`src/rtl/deser_pkg.sv`:
```
// Shared types and limits for the serial-to-parallel frame deserializer.
// The PAR state exists only when DESER_PARITY_EN is defined.
package deser_pkg;

  localparam int DESER_MAX_W = 32;

  typedef enum logic [1:0] {
    ST_IDLE,
    ST_DATA,
    ST_CMD
`ifdef DESER_PARITY_EN
    , ST_PAR
`endif
  } deser_state_e;

endpackage

```
`src/rtl/param_deserializer.sv`:
```
// Serial frame deserializer: DATA_W payload bits, a command bit, optional odd parity bit.
// Define DESER_PARITY_EN to add the parity bit, the PAR state and the parity_err_o port.
module param_deserializer
  import deser_pkg::*;
#(
  parameter int DATA_W    = 8,
  parameter bit MSB_FIRST = 1'b1
) (
  input  logic              clk_i,
  input  logic              rst_ni,
  input  logic              data_val_i,
  input  logic              ser_data_i,
  input  logic              ready_i,
`ifdef DESER_PARITY_EN
  output logic              parity_err_o,
`endif
  output logic [DATA_W-1:0] data_o,
  output logic              command_o,
  output logic              valid_o,
  output logic              overrun_o
);

  localparam int              CW   = $clog2(DATA_W);
  localparam logic [CW-1:0]   LAST = CW'(DATA_W - 1);

  deser_state_e      state;
  logic [CW-1:0]     cnt;
  logic [DATA_W-1:0] sh, sh_nxt;
  logic              complete, frame_cmd;

  // Shift direction decides where the first received bit ends up.
  generate
    if (MSB_FIRST) begin : g_msb
      assign sh_nxt = {sh[DATA_W-2:0], ser_data_i};
    end else begin : g_lsb
      assign sh_nxt = {ser_data_i, sh[DATA_W-1:1]};
    end
  endgenerate

`ifdef DESER_PARITY_EN
  logic cmd_q, frame_perr;
  assign complete   = (state == ST_PAR);
  assign frame_cmd  = cmd_q;
  assign frame_perr = ~(^sh ^ cmd_q ^ ser_data_i);
`else
  assign complete   = (state == ST_CMD);
  assign frame_cmd  = ser_data_i;
`endif

  always_ff @(posedge clk_i or negedge rst_ni) begin
    if (!rst_ni) begin
      state <= ST_IDLE;
      cnt   <= '0;
      sh    <= '0;
`ifdef DESER_PARITY_EN
      cmd_q <= 1'b0;
`endif
    end else begin
      case (state)
        ST_IDLE: if (data_val_i) begin
          sh    <= sh_nxt;
          cnt   <= CW'(1);
          state <= (DATA_W > 1) ? ST_DATA : ST_CMD;
        end
        ST_DATA: begin
          sh <= sh_nxt;
          // Hold at the last index rather than wrap.
          if (cnt == LAST) state <= ST_CMD;
          else             cnt   <= cnt + CW'(1);
        end
`ifdef DESER_PARITY_EN
        ST_CMD: begin
          cmd_q <= ser_data_i;
          state <= ST_PAR;
        end
        ST_PAR:  state <= ST_IDLE;
`else
        ST_CMD:  state <= ST_IDLE;
`endif
        default: state <= ST_IDLE;
      endcase
    end
  end

  // Output register: a completing frame may replace a held one only if it is taken this cycle.
  always_ff @(posedge clk_i or negedge rst_ni) begin
    if (!rst_ni) begin
      data_o       <= '0;
      command_o    <= 1'b0;
      valid_o      <= 1'b0;
      overrun_o    <= 1'b0;
`ifdef DESER_PARITY_EN
      parity_err_o <= 1'b0;
`endif
    end else begin
      overrun_o <= 1'b0;
      if (complete) begin
        if (!valid_o || ready_i) begin
          data_o       <= sh;
          command_o    <= frame_cmd;
          valid_o      <= 1'b1;
`ifdef DESER_PARITY_EN
          parity_err_o <= frame_perr;
`endif
        end else begin
          overrun_o <= 1'b1;
        end
      end else if (valid_o && ready_i) begin
        valid_o <= 1'b0;
      end
    end
  end

endmodule

```
`config.mk`:
```
export PLATFORM = asap7
export DESIGN_NAME = param_deserializer
export DESIGN_NICKNAME = d
export VERILOG_FILES = /design/src/rtl/deser_pkg.sv /design/src/rtl/param_deserializer.sv
export SDC_FILE = /design/constraint.sdc
export NUM_CORES = 1
export LEC_CHECK = 0
export ABC_AREA = 1
export BUFFER_PORTS_ARGS = -buffer_cell BUFx2_ASAP7_75t_R
export CAP_MARGIN = 15
export CORE_ASPECT_RATIO = 0.5
export CORE_MARGIN = 1
export CORE_UTILIZATION = 35
export CORNER = WC
export CTS_CLUSTER_DIAMETER = 30
export CTS_CLUSTER_SIZE = 20
export DETAILED_ROUTE_END_ITERATION = 12
export HOLD_SLACK_MARGIN = 10.0
export PLACE_DENSITY = 0.59
export SYNTH_ARGS = -nofsm -noshare
export SYNTH_HDL_FRONTEND = slang
export SYNTH_SLANG_ARGS = --single-unit
```
`constraint.sdc`:
```
# times in ps, capacitances in fF
create_clock -name clk_i -period 400 [get_ports clk_i]
set_input_delay 80 -clock clk_i [delete_from_list [all_inputs] [get_ports clk_i]]
set_output_delay 80 -clock clk_i [all_outputs]
set_load 5 [all_outputs]
```
== Word level (Yosys, flattened, before mapping) ==
Cells that the tools add are included.
Storage, ports and cells
  flip-flop bits (word level): 24
  input bits: 5
  output and inout port bits: 11
  logic and storage cells: 39
Cells by class
  add/subtract/negate cells: 1
  equal/unequal tests: 7
  muxes and demuxes: 13
  reduce and logical (&&, ||, !) cells: 11
Operator list (number)
  $pmux W8 S2: 1
  $mux W8: 1
  $reduce_and A2 Y1: 4
  $mux W3: 2
  $ne A2 B2 Y1 const B: 3
  $pmux W3 S2: 1
  $mux W1: 5
  $mux W2: 2
  $pmux W2 S2: 1
  $reduce_bool A2 Y1: 2
  $add A3 B1 Y3 const B: 1
  $eq A3 B3 Y1 const B: 1
  $reduce_and A3 Y1: 1
  $eq A2 B1 Y1 const B: 1
  $eq A2 B2 Y1 const B: 1
  $logic_not A2 Y1: 1
  $ne A2 B1 Y1 const B: 1
  $logic_and A1 B1 Y1: 1
  $logic_not A1 Y1: 1
  $logic_or A1 B1 Y1: 1

== Depth between registers and ports, before layout ==
Gate-level depths: netlist (run 1).
  depth in word-level cells: 4
  depth in mapped cells: 6
  gate-level depth less buffers: 6

== Worst setup path before layout (run 1) ==
Ideal clock, no wire load.
  path kind: flip-flop to flip-flop
  start point: register state[0]
  end point: register command_o
  library setup time: 34.0 ps
  arrival: 294.6 ps
  required time: 366.0 ps
  path slack: 71.4 ps
  stages on the path, launching flop included: 6
  buffers on the path: 1
  clock period less this slack: 328.6 ps
  cell sequence: DFFASRHQNx1 INVx3 NOR2x1 NAND2x2 BUFx12f OA21x2
Between the ends
  longest elaborated chain between the ends: 2
Ends and longest elaborated chain
  start: declaration: RTL line param_deserializer.sv:26  | deser_state_e state;
  start signal: assignment: RTL line param_deserializer.sv:63  | state <= (DATA_W > 1) ? ST_DATA : ST_CMD;
  $eq A2 B2 Y1: RTL line param_deserializer.sv:46  | assign complete = (state == ST_CMD);
  $reduce_and A2 Y1 (no line)
  end signal: assignment: RTL line param_deserializer.sv:100  | command_o <= frame_cmd;
  end: declaration: RTL line param_deserializer.sv:18  | output logic command_o,
Every way passes these cells.
A chain may end at the register's enable or synchronous reset.

== Worst setup path after layout (run 1) ==
Ends and elaborated chain as after synthesis.

==> impl_summary.md, run 1 <==
Worst setup path
STA puts the critical path data arrival time at a little under 400 ps. For the worst setup path, the data required time is between 400 and 500 ps. STA classifies the critical path startpoint as a flip-flop. In this design, the stage delay of the slowest critical-path cell is 136 ps. The largest fanout of any net on the critical path is 18.

The critical path goes through INVx3 > NOR2x1 > NAND2x2 > OA21x2. The worst reg2reg path depth is 4. The cell with the biggest individual delay on the critical path is DFFASRHQNx1_ASAP7_75t_R. The critical register-to-register path endpoint is command_o. The classification of the worst setup path is flip-flop to flip-flop. Together, buffers and inverters on the worst path number 1. The worst register-to-register path begins at state[0]. STA classifies the critical path endpoint as a flip-flop. Setup slack on the worst reg-to-reg path comes out at between 50 and 60 ps. On the critical path the largest part of the delay comes from flip-flops.

Flow run
The tool flagged a number of max-cap violations equal to 0.

Timing
In the finished design, the share of the clock period the worst path needs comes to 85.8%. The worst setup slack after layout is 56.8 ps. Setup repair after global routing left no endpoint under its margin. Across all hold checks on the routed design, the worst slack comes to 17.9 ps. The final setup skew is roughly 7.6 ps. The final number of hold-violating endpoints is 0. The count of pins over their slew limit was 0. The final critical path time including I/O delays and setup is 343 ps. Setup violations remaining at the end of the flow were counted as 0. The worst-margin pin slew is 203 ps. Measured against its own limit, the worst slew margin works out to 36.4%. Setup total negative slack on the finished layout was measured at 0 ps.

Derived from the worst setup path, the maximum achievable clock frequency is about 2.9 GHz.

Power and ir drop
Sequential cells account for 43.9% of the total power. In this run the power density over the cells is 13700 nW/um2. The maximum vdd ir drop is around 3.4 mV.

Combinational logic burns 46.8% of the power. The post-route total power is ~0.00026 W. The internal portion of total power is 0.000150 W. The switching power is 0.000111 W. The switching power as a share of total power is 42.5%. In this run the static leakage power is 152 nW. The clock group share of total power is roughly a tenth.

Detailed routing
The DRC violation count after routing is 0. The first detailed-routing pass ran for 2 iterations. The count of nets left with antenna violations once routing finished came out at 0.

After detailed routing, the average wire length per cell comes to about 1.2 um. The first routing iteration left 16 violations. The number of vias per cell is 5.20. The total wire length is 210 um.

The total via count after detailed routing is 930.

Global routing
The via count of the first global-routing pass was 893. Global routing consumed, over all layers together, 3.61% of the routing resources. Summed over all layers, the global routing overflow is 0. The global-route wire length before repair is 361 um. Entering global routing, the biggest net connects 25 pins.

Yosys
The mean instance size in the synthesized netlist is 0.153 um2. The number of warnings reported in the yosys synthesis log is 1. The total of flip-flops plus latches after synthesis is 24.

The share of the yosys chip area belonging to registers is 56.6%. The synthesized netlist cell count is 105. The number of distinct library cells after synthesis is 19. The mapped netlist covers 16.1 um2.

Layout
The share of cells above drive strength 1 is 22.8%. The net total in the final layout is 151. The number of antenna diodes in the final layout is 0.

After routing the design area is between 15 and 20 um2. The area growth from synthesis to layout is 18.5%.

CTS
The later-pin clock latency in the skew report is 74 ps. The number of clock buffers inserted by TritonCTS is 3. The clock net sink count is 24. In this run the number of H-tree levels came out at 1. After clock tree synthesis, the repair step resized 0 gates. The hold buffer count at CTS is 0. CTS placed an instance of BUFx2_ASAP7_75t_R at the clock tree root.

The maximum number of buffers from clock root to sink is 2. TritonCTS built the clock tree. The buffers inserted during post-CTS setup optimization is 0.

Clock-pin slew was measured on the worst setup and hold paths at 66 ps.

Floorplan
Pin placement for this block handled 16 I/O pins. The die height is 6.79 um. After floorplanning, the core was sized to cover 43.6 um2.

For this configuration, the core starts out at a cell density of 36.8%. The die boundary width is about 12 um. The die covers 78.6 um2.

The row count is 17.

Placed design
Routability-driven placement finished with a final weighted congestion of between 0.5 and 0.6. The count of port buffers added during placement is 15. Timing analysis after detailed placement gives a worst setup slack of 63.3 ps. The HPWL after detailed placement is 158 um. Once placement finished, the instance area stood at 18.7 um2.

Hold path
In this run the worst hold path is classified as input pin to asynchronous set/reset pin.

Outcome
The flow ran to the end, and the final reports show no timing, DRC or antenna violations.
## metrics by stage
step / utilization, % / instances
2_1_floorplan: - / 128
3_3_place_gp: 43.0 / 175
3_5_place_dp: 43.0 / 175
4_1_cts: 43.6 / 179
5_1_grt: 43.6 / 179
6_report: 43.6 / 179
## cells in the final DEF, fill, tap and decap left out, drive strengths merged, types with 2 or more instances in the layout
master,n
DFFASRHQN,24
TIEHI,24
INV,24
BUF,18
NOR2,17
AO21,12
NAND2,10
OAI21,5
OA21,5
AND2,2
## state kept, by name (all words and copies together) (netlist names)
signal     flops
command_o      1
valid_o        1
sh             8
state          2
overrun_o      1
cnt            3
data_o         8
## synth_stat cells, drive strengths merged
cell / count / area, um2
OA21: 5 / 0.510
NAND3: 1 / 0.160
OAI22: 1 / 0.146
AND2: 2 / 0.175
NOR2: 17 / 1.55
BUF: 2 / 0.408
AO21: 12 / 1.05
TIEHI: 1 / 0.0437
INV: 23 / 1.08
OAI21: 5 / 0.583
NOR3: 1 / 0.160
NAND2: 10 / 0.991
AOI21: 1 / 0.117
DFFASRHQN: 24 / 9.10
## cell families after synthesis
kind of cell           share of synthesized area [%]
and+or+nand+nor                                 18.9
AOI/OAI and AO/OA                               15.0
DFF                                             56.6
other                                          0.272
buffers and inverters                           9.26
## power by group through the flow
| stage | combinational (W) | sequential (W) | clock (W) |
|---|---|---|---|
| after global placement | 0.000123 | 0.000117 | 0 |
| after detailed placement | 0.000123 | 0.000117 | 0 |
| after floorplan | 0.000107 | 0.000114 | 0 |
| after CTS | 0.000124 | 0.000115 | 0.0000249 |
| final | 0.000123 | 0.000115 | 0.0000243 |
| after global routing | 0.000129 | 0.000117 | 0.0000262 |
## final cells by class
type,instances,area (um2)
clock buffer,3,0.219
clock inverter,1,0.0729
fill,238,24.6
inverter,23,1.08
multi-input combinational,55,5.44
sequential,24,9.10
tap,34,0.991
tie,24,1.05
timing repair buffer,15,1.09
## routing by layer
| layer | vias up | track usage (%) | routed length, um |
|---|---|---|---|
| M1 | 371 | - | - |
| M2 | 519 | 7.51 | 91 |
| M3 | 27 | 7.17 | 95 |
| M4 | 13 | 1.47 | 9 |
| M5 | 0 | 1.58 | 14 |
| M6 | 0 | 0 | 0 |
| M7 | - | 0 | 0 |
## how the worst max path moves through the flow
stage                      endpoint  cells after the start  slack, ps      from
after floorplan           command_o                      5         71  state[0]
after global placement    command_o                      4         66  state[0]
after detailed placement  command_o                      4         63  state[0]
after CTS                 command_o                      4         56  state[0]
after global routing      command_o                      4         45  state[0]
final                     command_o                      4         57  state[0]
## worst register-to-register path, stage delays in order (launching register included)
cell,delay (ps)
DFFASRHQNx1_ASAP7_75t_R,136
INVx3_ASAP7_75t_R,24
NOR2x1_ASAP7_75t_R,28
NAND2x2_ASAP7_75t_R,73
OA21x2_ASAP7_75t_R,60
(Power assumes the default switching activity.)
==> run 2: changes to the inputs <==
CELL_PAD_IN_SITES_DETAIL_PLACEMENT = 0   (was default)
CELL_PAD_IN_SITES_GLOBAL_PLACEMENT = 1   (was default)
PLACE_DENSITY = 0.68   (was 0.59)
==> impl_summary.md, run 2 (synthesis gave the netlist of run 1 again) <==
Outcome
The flow ran to the end, and the final reports show no timing, DRC or antenna violations.

Detailed routing
The remaining antenna violation count after routing is 0 (unchanged). The total wire length is 211 um (+0.48%). The count of TritonRoute iterations in the first routing pass is 2 (unchanged).

The number of vias per cell is 5.08 (-2.3%). The count of routing violations after the opening detailed-route iteration is 10 (-6). The DRC violation count after routing is 0 (unchanged).

The average detailed-routed wire length per instance is 1.18 um (+0.48%). The total via count after detailed routing is 909 (-2.3%).

Worst setup path
The cell with the biggest individual delay on the critical path is DFFASRHQNx1_ASAP7_75t_R. The worst reg2reg path depth is 4 (unchanged). The required time of the worst setup path is 447 ps (-3 ps). The worst register-to-register path begins at state[0].

The setup path with the least slack is of type flip-flop to flip-flop. The endpoint identified for the worst register-to-register timing path is command_o. STA classifies the critical path startpoint as a flip-flop. Walking the worst path, the cells encountered are INVx3 > NOR2x1 > NAND2x2 > OA21x2. In this design, the largest share of critical-path delay is due to flip-flops. The slack of the worst reg-to-reg path is 54 ps (-3 ps). The count of buffering cells on the critical path with inverters included is 1 (unchanged). The data arrival time of the critical path is 393 ps (about the same).

The largest fanout of any net on the critical path was 18 (unchanged). The endpoint kind of the worst setup timing path is a flip-flop. The worst stage delay on the critical path came to 136 ps (about the same).

Layout
The area growth from synthesis to layout is 19.1%. The largest registers in the layout are data_o: 8 flops, sh: 8 flops, cnt: 3 flops. The share of cells above drive strength 1 was 22.8% (unchanged). The final cell count without fillers came to 179 (unchanged).

Leaving out fill and tap cells, the most frequent cells in the layout are DFFASRHQNx1_ASAP7_75t_R (24), TIEHIx1_ASAP7_75t_R (24), INVx1_ASAP7_75t_R (19), BUFx2_ASAP7_75t_R (18), NOR2x1_ASAP7_75t_R (16). The final antenna diode count is 0 (unchanged). The net total in the final layout is 151 (unchanged). The final design instance area without fill is 19.1 um2 (+0.54%).

Timing
The fraction of the cycle the final worst path needs came to 86.5% (+0.68 points). Setup repair after global routing left no endpoint under its margin. The tightest hold margin came to 21.4 ps (+3.47 ps). The headroom to the max-slew limit came to 35.3% (-1.1 points). The final sum of negative setup slack is 0 ps (unchanged).

The final setup violation count is 0 (unchanged). The final number of hold-violating endpoints was 0 (unchanged). The worst-margin pin slew is 207 ps (+3.52 ps).

The count of pins over their slew limit is 0 (unchanged). The timing-limited maximum frequency is 2.89 GHz (-0.79%). The final setup skew was 6.42 ps (-1.22 ps). The final critical path time including I/O delays and setup came to 346 ps (+2.73 ps).

Power and ir drop
The leakage power total came to 154 nW (+1.5%). The power density relative to cell area is 13900 nW/um2 (+1.0%). The maximum vdd ir drop came to 3.27 mV (-5.0%).

CTS
The clock net sink count came to 24 (unchanged). The number of clock buffers inserted by TritonCTS is 3 (unchanged). The number of resized instances in the post-cts repair step is 0 (unchanged).

The hold buffer count at CTS was 0 (unchanged). The maximum number of buffers from clock root to sink came to 2 (unchanged). The later-pin clock latency in the skew report is 71 ps (-2 ps). TritonCTS built the clock tree. The tree is rooted in a BUFx2_ASAP7_75t_R. The total number of H-tree levels was 1 (unchanged).

The buffers inserted during post-CTS setup optimization was 0 (unchanged). The clock input transition at the sequential cells of the worst setup and hold paths is 60 ps (-7 ps).

Flow run
The number of maximum-capacitance constraint violations is 0 (unchanged).

Placed design
The count of port buffers added during placement is 15 (unchanged). The HPWL after detailed placement is 155 um (-1.7%). The cell total after placement is 175 (unchanged).

The routability congestion estimate was 0.484 (-3.4%). The post-place instance area is 18.7 um2 (unchanged).

Floorplan
The top-level port count came to 16 (unchanged). The starting density of the core is 36.8% (unchanged). The row count is 17 (unchanged). The area of the core was 43.6 um2 (unchanged).

The die boundary width came to 11.6 um (unchanged). The floorplan die area was 78.6 um2 (unchanged). The die height came to 6.79 um (unchanged).

Global routing
The global-route wire length before repair is 368 um (+1.9%). The total routing usage reported by global routing is 3.71% (+0.10 points). The pin count of the biggest net entering global routing is 25 (unchanged). The total congestion overflow is 0 (unchanged).

The via count of the first global-routing pass came to 860 (-3.7%).

Hold path
The worst min-delay path category is input pin to asynchronous set/reset pin.
==> run 2: cell count changes in the layout (fill, tap and decap cells not counted), sizes merged <==
cell | before | now
BUF | 18 | 19
INV | 24 | 23
==> run 2: cell type report <==
type | count | area [um2]
multi-input combinational | 55 | 5.44
timing repair buffer | 15 | 1.09
tap | 34 | 0.991
clock buffer | 4 | 0.394
fill | 237 | 24.5
inverter | 23 | 1.08
tie | 24 | 1.05
sequential | 24 | 9.10
==> run 2: worst max-delay path by stage <==
stage                        start         to  slack [ps]  cells past startpoint
after CTS                 state[0]  command_o          54                      4
after detailed placement  state[0]  command_o          63                      4
final                     state[0]  command_o          54                      4
after global routing      state[0]  command_o          42                      4
after floorplan           state[0]  command_o          71                      5
after global placement    state[0]  command_o          65                      4
==> run 2: through the flow <==
stage / util, % / setup WS [ps] / total power, W
final: 43.9 / 54.1 / 0.000266
after global routing: 43.9 / 42.0 / 0.000277
after CTS: 43.9 / 54.4 / 0.000268
after detailed placement: 43.0 / 63.0 / 0.000240
after global placement: 43.0 / 65.5 / 0.000239
after floorplan: - / 71.4 / 0.000222
==> run 2: report_power, final <==
group          internal, W  switching [W]  total [W]  leakage, nW
clock            0.0000126      0.0000160  0.0000287         6.13
combinational    0.0000496      0.0000726   0.000122         90.5
sequential       0.0000937      0.0000209   0.000115         57.1
total             0.000156       0.000110   0.000266          154
==> run 2: per-layer routing <==
metal | track usage, % | wire [um] | vias to the layer above
M7 | 0 | 0 | -
M6 | 0 | 0 | 0
M5 | 1.63 | 11 | 0
M4 | 1.32 | 11 | 13
M3 | 7.17 | 98 | 33
M2 | 8.11 | 89 | 492
M1 | - | - | 371
==> run 3: changes to the inputs <==
GPL_TIMING_DRIVEN = 0   (was default)
PLACE_DENSITY = default   (was 0.68)
PLACE_DENSITY_LB_ADDON = 0.15   (was default)
==> impl_summary.md, run 3 (synthesis gave the netlist of run 1 again) <==
Timing
The tightest hold margin is 22.2 ps (+0.863 ps). The final setup violation count is 0 (unchanged). The timing-limited maximum frequency came to 2.83 GHz (-2.0%).

The final setup skew is 7.88 ps (+1.46 ps). The worst setup slack after layout was 47.0 ps (-7.07 ps). The final sum of negative setup slack is 0 ps (unchanged). The final number of hold-violating endpoints is 0 (unchanged).

The fraction of the cycle the final worst path needs is 88.2% (+1.8 points). Setup repair after global routing left no endpoint under its margin. The final critical path time including I/O delays and setup is 353 ps (+7.07 ps). The headroom to the max-slew limit is 49.0% (+14 points). The count of pins over their slew limit is 0 (unchanged). The worst-margin pin slew was 163 ps (-43.7 ps).

Detailed routing
The remaining antenna violation count after routing is 0 (unchanged). The wire length on M3 is 93 um (-5.1%). The count of routing violations after the opening detailed-route iteration is 19 (+9). The detailed router used layers up to and including M5. The total via count after detailed routing is 930 (+2.3%). The detailed-routed wire length on M4 was 15 um (+36%). The average detailed-routed wire length per instance was 1.22 um (+3.1%). The number of vias per cell is 5.14 (+1.2%). The DRC violation count after routing is 0 (unchanged). The M2 wire length came to 100 um (+12%). The total wire length is 220 um (+4.3%).

The count of TritonRoute iterations in the first routing pass came to 2 (unchanged).

Floorplan
The floorplan die area is 78.6 um2 (unchanged). The row count is 17 (unchanged). The die boundary width is 11.6 um (unchanged).

The area of the core came to 43.6 um2 (unchanged). The top-level port count came to 16 (unchanged). The die height is 6.79 um (unchanged). The starting density of the core was 36.8% (unchanged).

Global routing
The total congestion overflow is 0 (unchanged). The total routing usage reported by global routing is 3.87% (+0.17 points). The pin count of the biggest net entering global routing is 25 (unchanged).

The via count of the first global-routing pass is 835 (-2.9%). The global-route wire length before repair is 376 um (+2.2%).

Layout
The share of cells above drive strength 1 came to 23.8% (+1.1 points). The fill cell instance count of the final layout is 245 (+3.4%). In the layout the commonest cells are DFFASRHQNx1_ASAP7_75t_R (24), TIEHIx1_ASAP7_75t_R (24), INVx1_ASAP7_75t_R (19), BUFx2_ASAP7_75t_R (18), NOR2x1_ASAP7_75t_R (16). The net total in the final layout is 153 (+1.3%). The area growth from synthesis to layout is 21.7%.

The final core utilization is 44.8% (+0.94 points). The footprint of the multi-input gates is 5.44 um2 (unchanged). The register cell area after layout came to 9.10 um2 (unchanged). In the final layout, the registers with the most flip-flops are data_o: 8 flops, sh: 8 flops, cnt: 3 flops. The final antenna diode count is 0 (unchanged).

Outcome
The flow ran to the end, and the final reports show no timing, DRC or antenna violations.

CTS
The buffers inserted during post-CTS setup optimization is 0 (unchanged). The maximum number of buffers from clock root to sink is 2 (unchanged). The clock input transition at the sequential cells of the worst setup and hold paths is 60 ps (about the same). CTS placed an instance of BUFx2_ASAP7_75t_R at the clock tree root.

The number of clock buffers inserted by TritonCTS was 3 (unchanged). The clock net sink count is 24 (unchanged). The hold buffer count at CTS came to 0 (unchanged). The number of resized instances in the post-cts repair step is 0 (unchanged). The total number of H-tree levels was 1 (unchanged).

The later-pin clock latency in the skew report came to 73 ps (about the same). The clock tree from TritonCTS is done.

Worst setup path
The worst stage delay on the critical path is 135 ps (about the same). The category of cells accounting for the largest share of critical-path delay is flip-flops. The classification of the worst setup path is flip-flop to flip-flop.

The endpoint kind of the worst setup timing path is a flip-flop. The required time of the worst setup path is 449 ps (+2 ps). The count of buffering cells on the critical path with inverters included is 2 (+1). The data arrival time of the critical path came to 402 ps (+9 ps). STA classifies the critical path startpoint as a flip-flop. The signal on the critical path passes through INVx3 > NOR2x1 > NAND2x2 > BUFx12f > OA21x2. The largest fanout of any net on the critical path is 10 (-8). The slowest stage of the critical path belongs to the cell DFFASRHQNx1_ASAP7_75t_R.

Placed design
The HPWL after detailed placement is 168 um (+8.4%). The minimum setup slack after placement is 52.4 ps (-10.5 ps). The count of port buffers added during placement was 15 (unchanged). The routability congestion estimate is 0.496 (+2.6%).

Power and ir drop
The leakage power total was 166 nW (+8.2%). The post-route total power came to 0.000270 W (+1.7%). The power density relative to cell area is 13800 nW/um2 (-0.41%). The maximum vdd ir drop is 3.38 mV (+3.4%).

Hold path
The worst min-delay path category is input pin to asynchronous set/reset pin.

Flow run
The number of maximum-capacitance constraint violations came to 0 (unchanged).
==> run 3: changes by cell type in the layout (fill, tap and decap cells not counted) <==
cell / change
BUFx6f_ASAP7_75t_R: +1
BUFx12f_ASAP7_75t_R: +1
==> run 3: layer usage <==
| layer | vias to the layer above | global-route usage (%) |
|---|---|---|
| M3 | 35 | 7.00 |
| M4 | 10 | 1.98 |
| M2 | 510 | 8.67 |
| M7 | - | 0 |
| M1 | 375 | - |
| M5 | 0 | 1.40 |
| M6 | 0 | 0 |
==> run 3: cell type report <==
type	instances	area share, %
Tap cell	34	5.07
Tie cell	24	5.37
Clock buffer	4	2.01
Timing Repair Buffer	15	5.59
Inverter	23	5.52
Multi-Input combinational cell	55	27.8
Sequential cell	24	46.5
Buffer	2	2.09
==> run 3: final timing paths <==
| path | cells after the start | startpoint | endpoint | slack [ps] |
|---|---|---|---|---|
| worst max-delay path | 5 | state[0] | command_o | 47 |
| worst min register to register | 1 | cnt[1] | cnt[1] | 87 |
| min in group clk_i | 2 | ser_data_i | command_o | 31 |
| worst min-delay path | 1 | rst_ni | cnt[1] | 22 |
| max in group asynchronous | 1 | rst_ni | data_o[0] | 336 |
| worst max register to register | 5 | state[0] | command_o | 47 |
==> run 3: per-stage QoR <==
stage / instances / instance area [um2]
3_3_place_gp: 177 / 19.2
2_1_floorplan: 128 / 17.1
5_1_grt: 181 / 19.6
3_5_place_dp: 177 / 19.2
6_report: 181 / 19.6
4_1_cts: 181 / 19.6
==> run 3: power by group <==
part	leakage (nW)	switching (W)	internal, W	total [W]
Combinational	103	0.0000737	0.0000531	0.000127
Clock	6.13	0.0000163	0.0000126	0.0000290
Sequential	57.1	0.0000205	0.0000937	0.000114
Total	166	0.000111	0.000159	0.000270
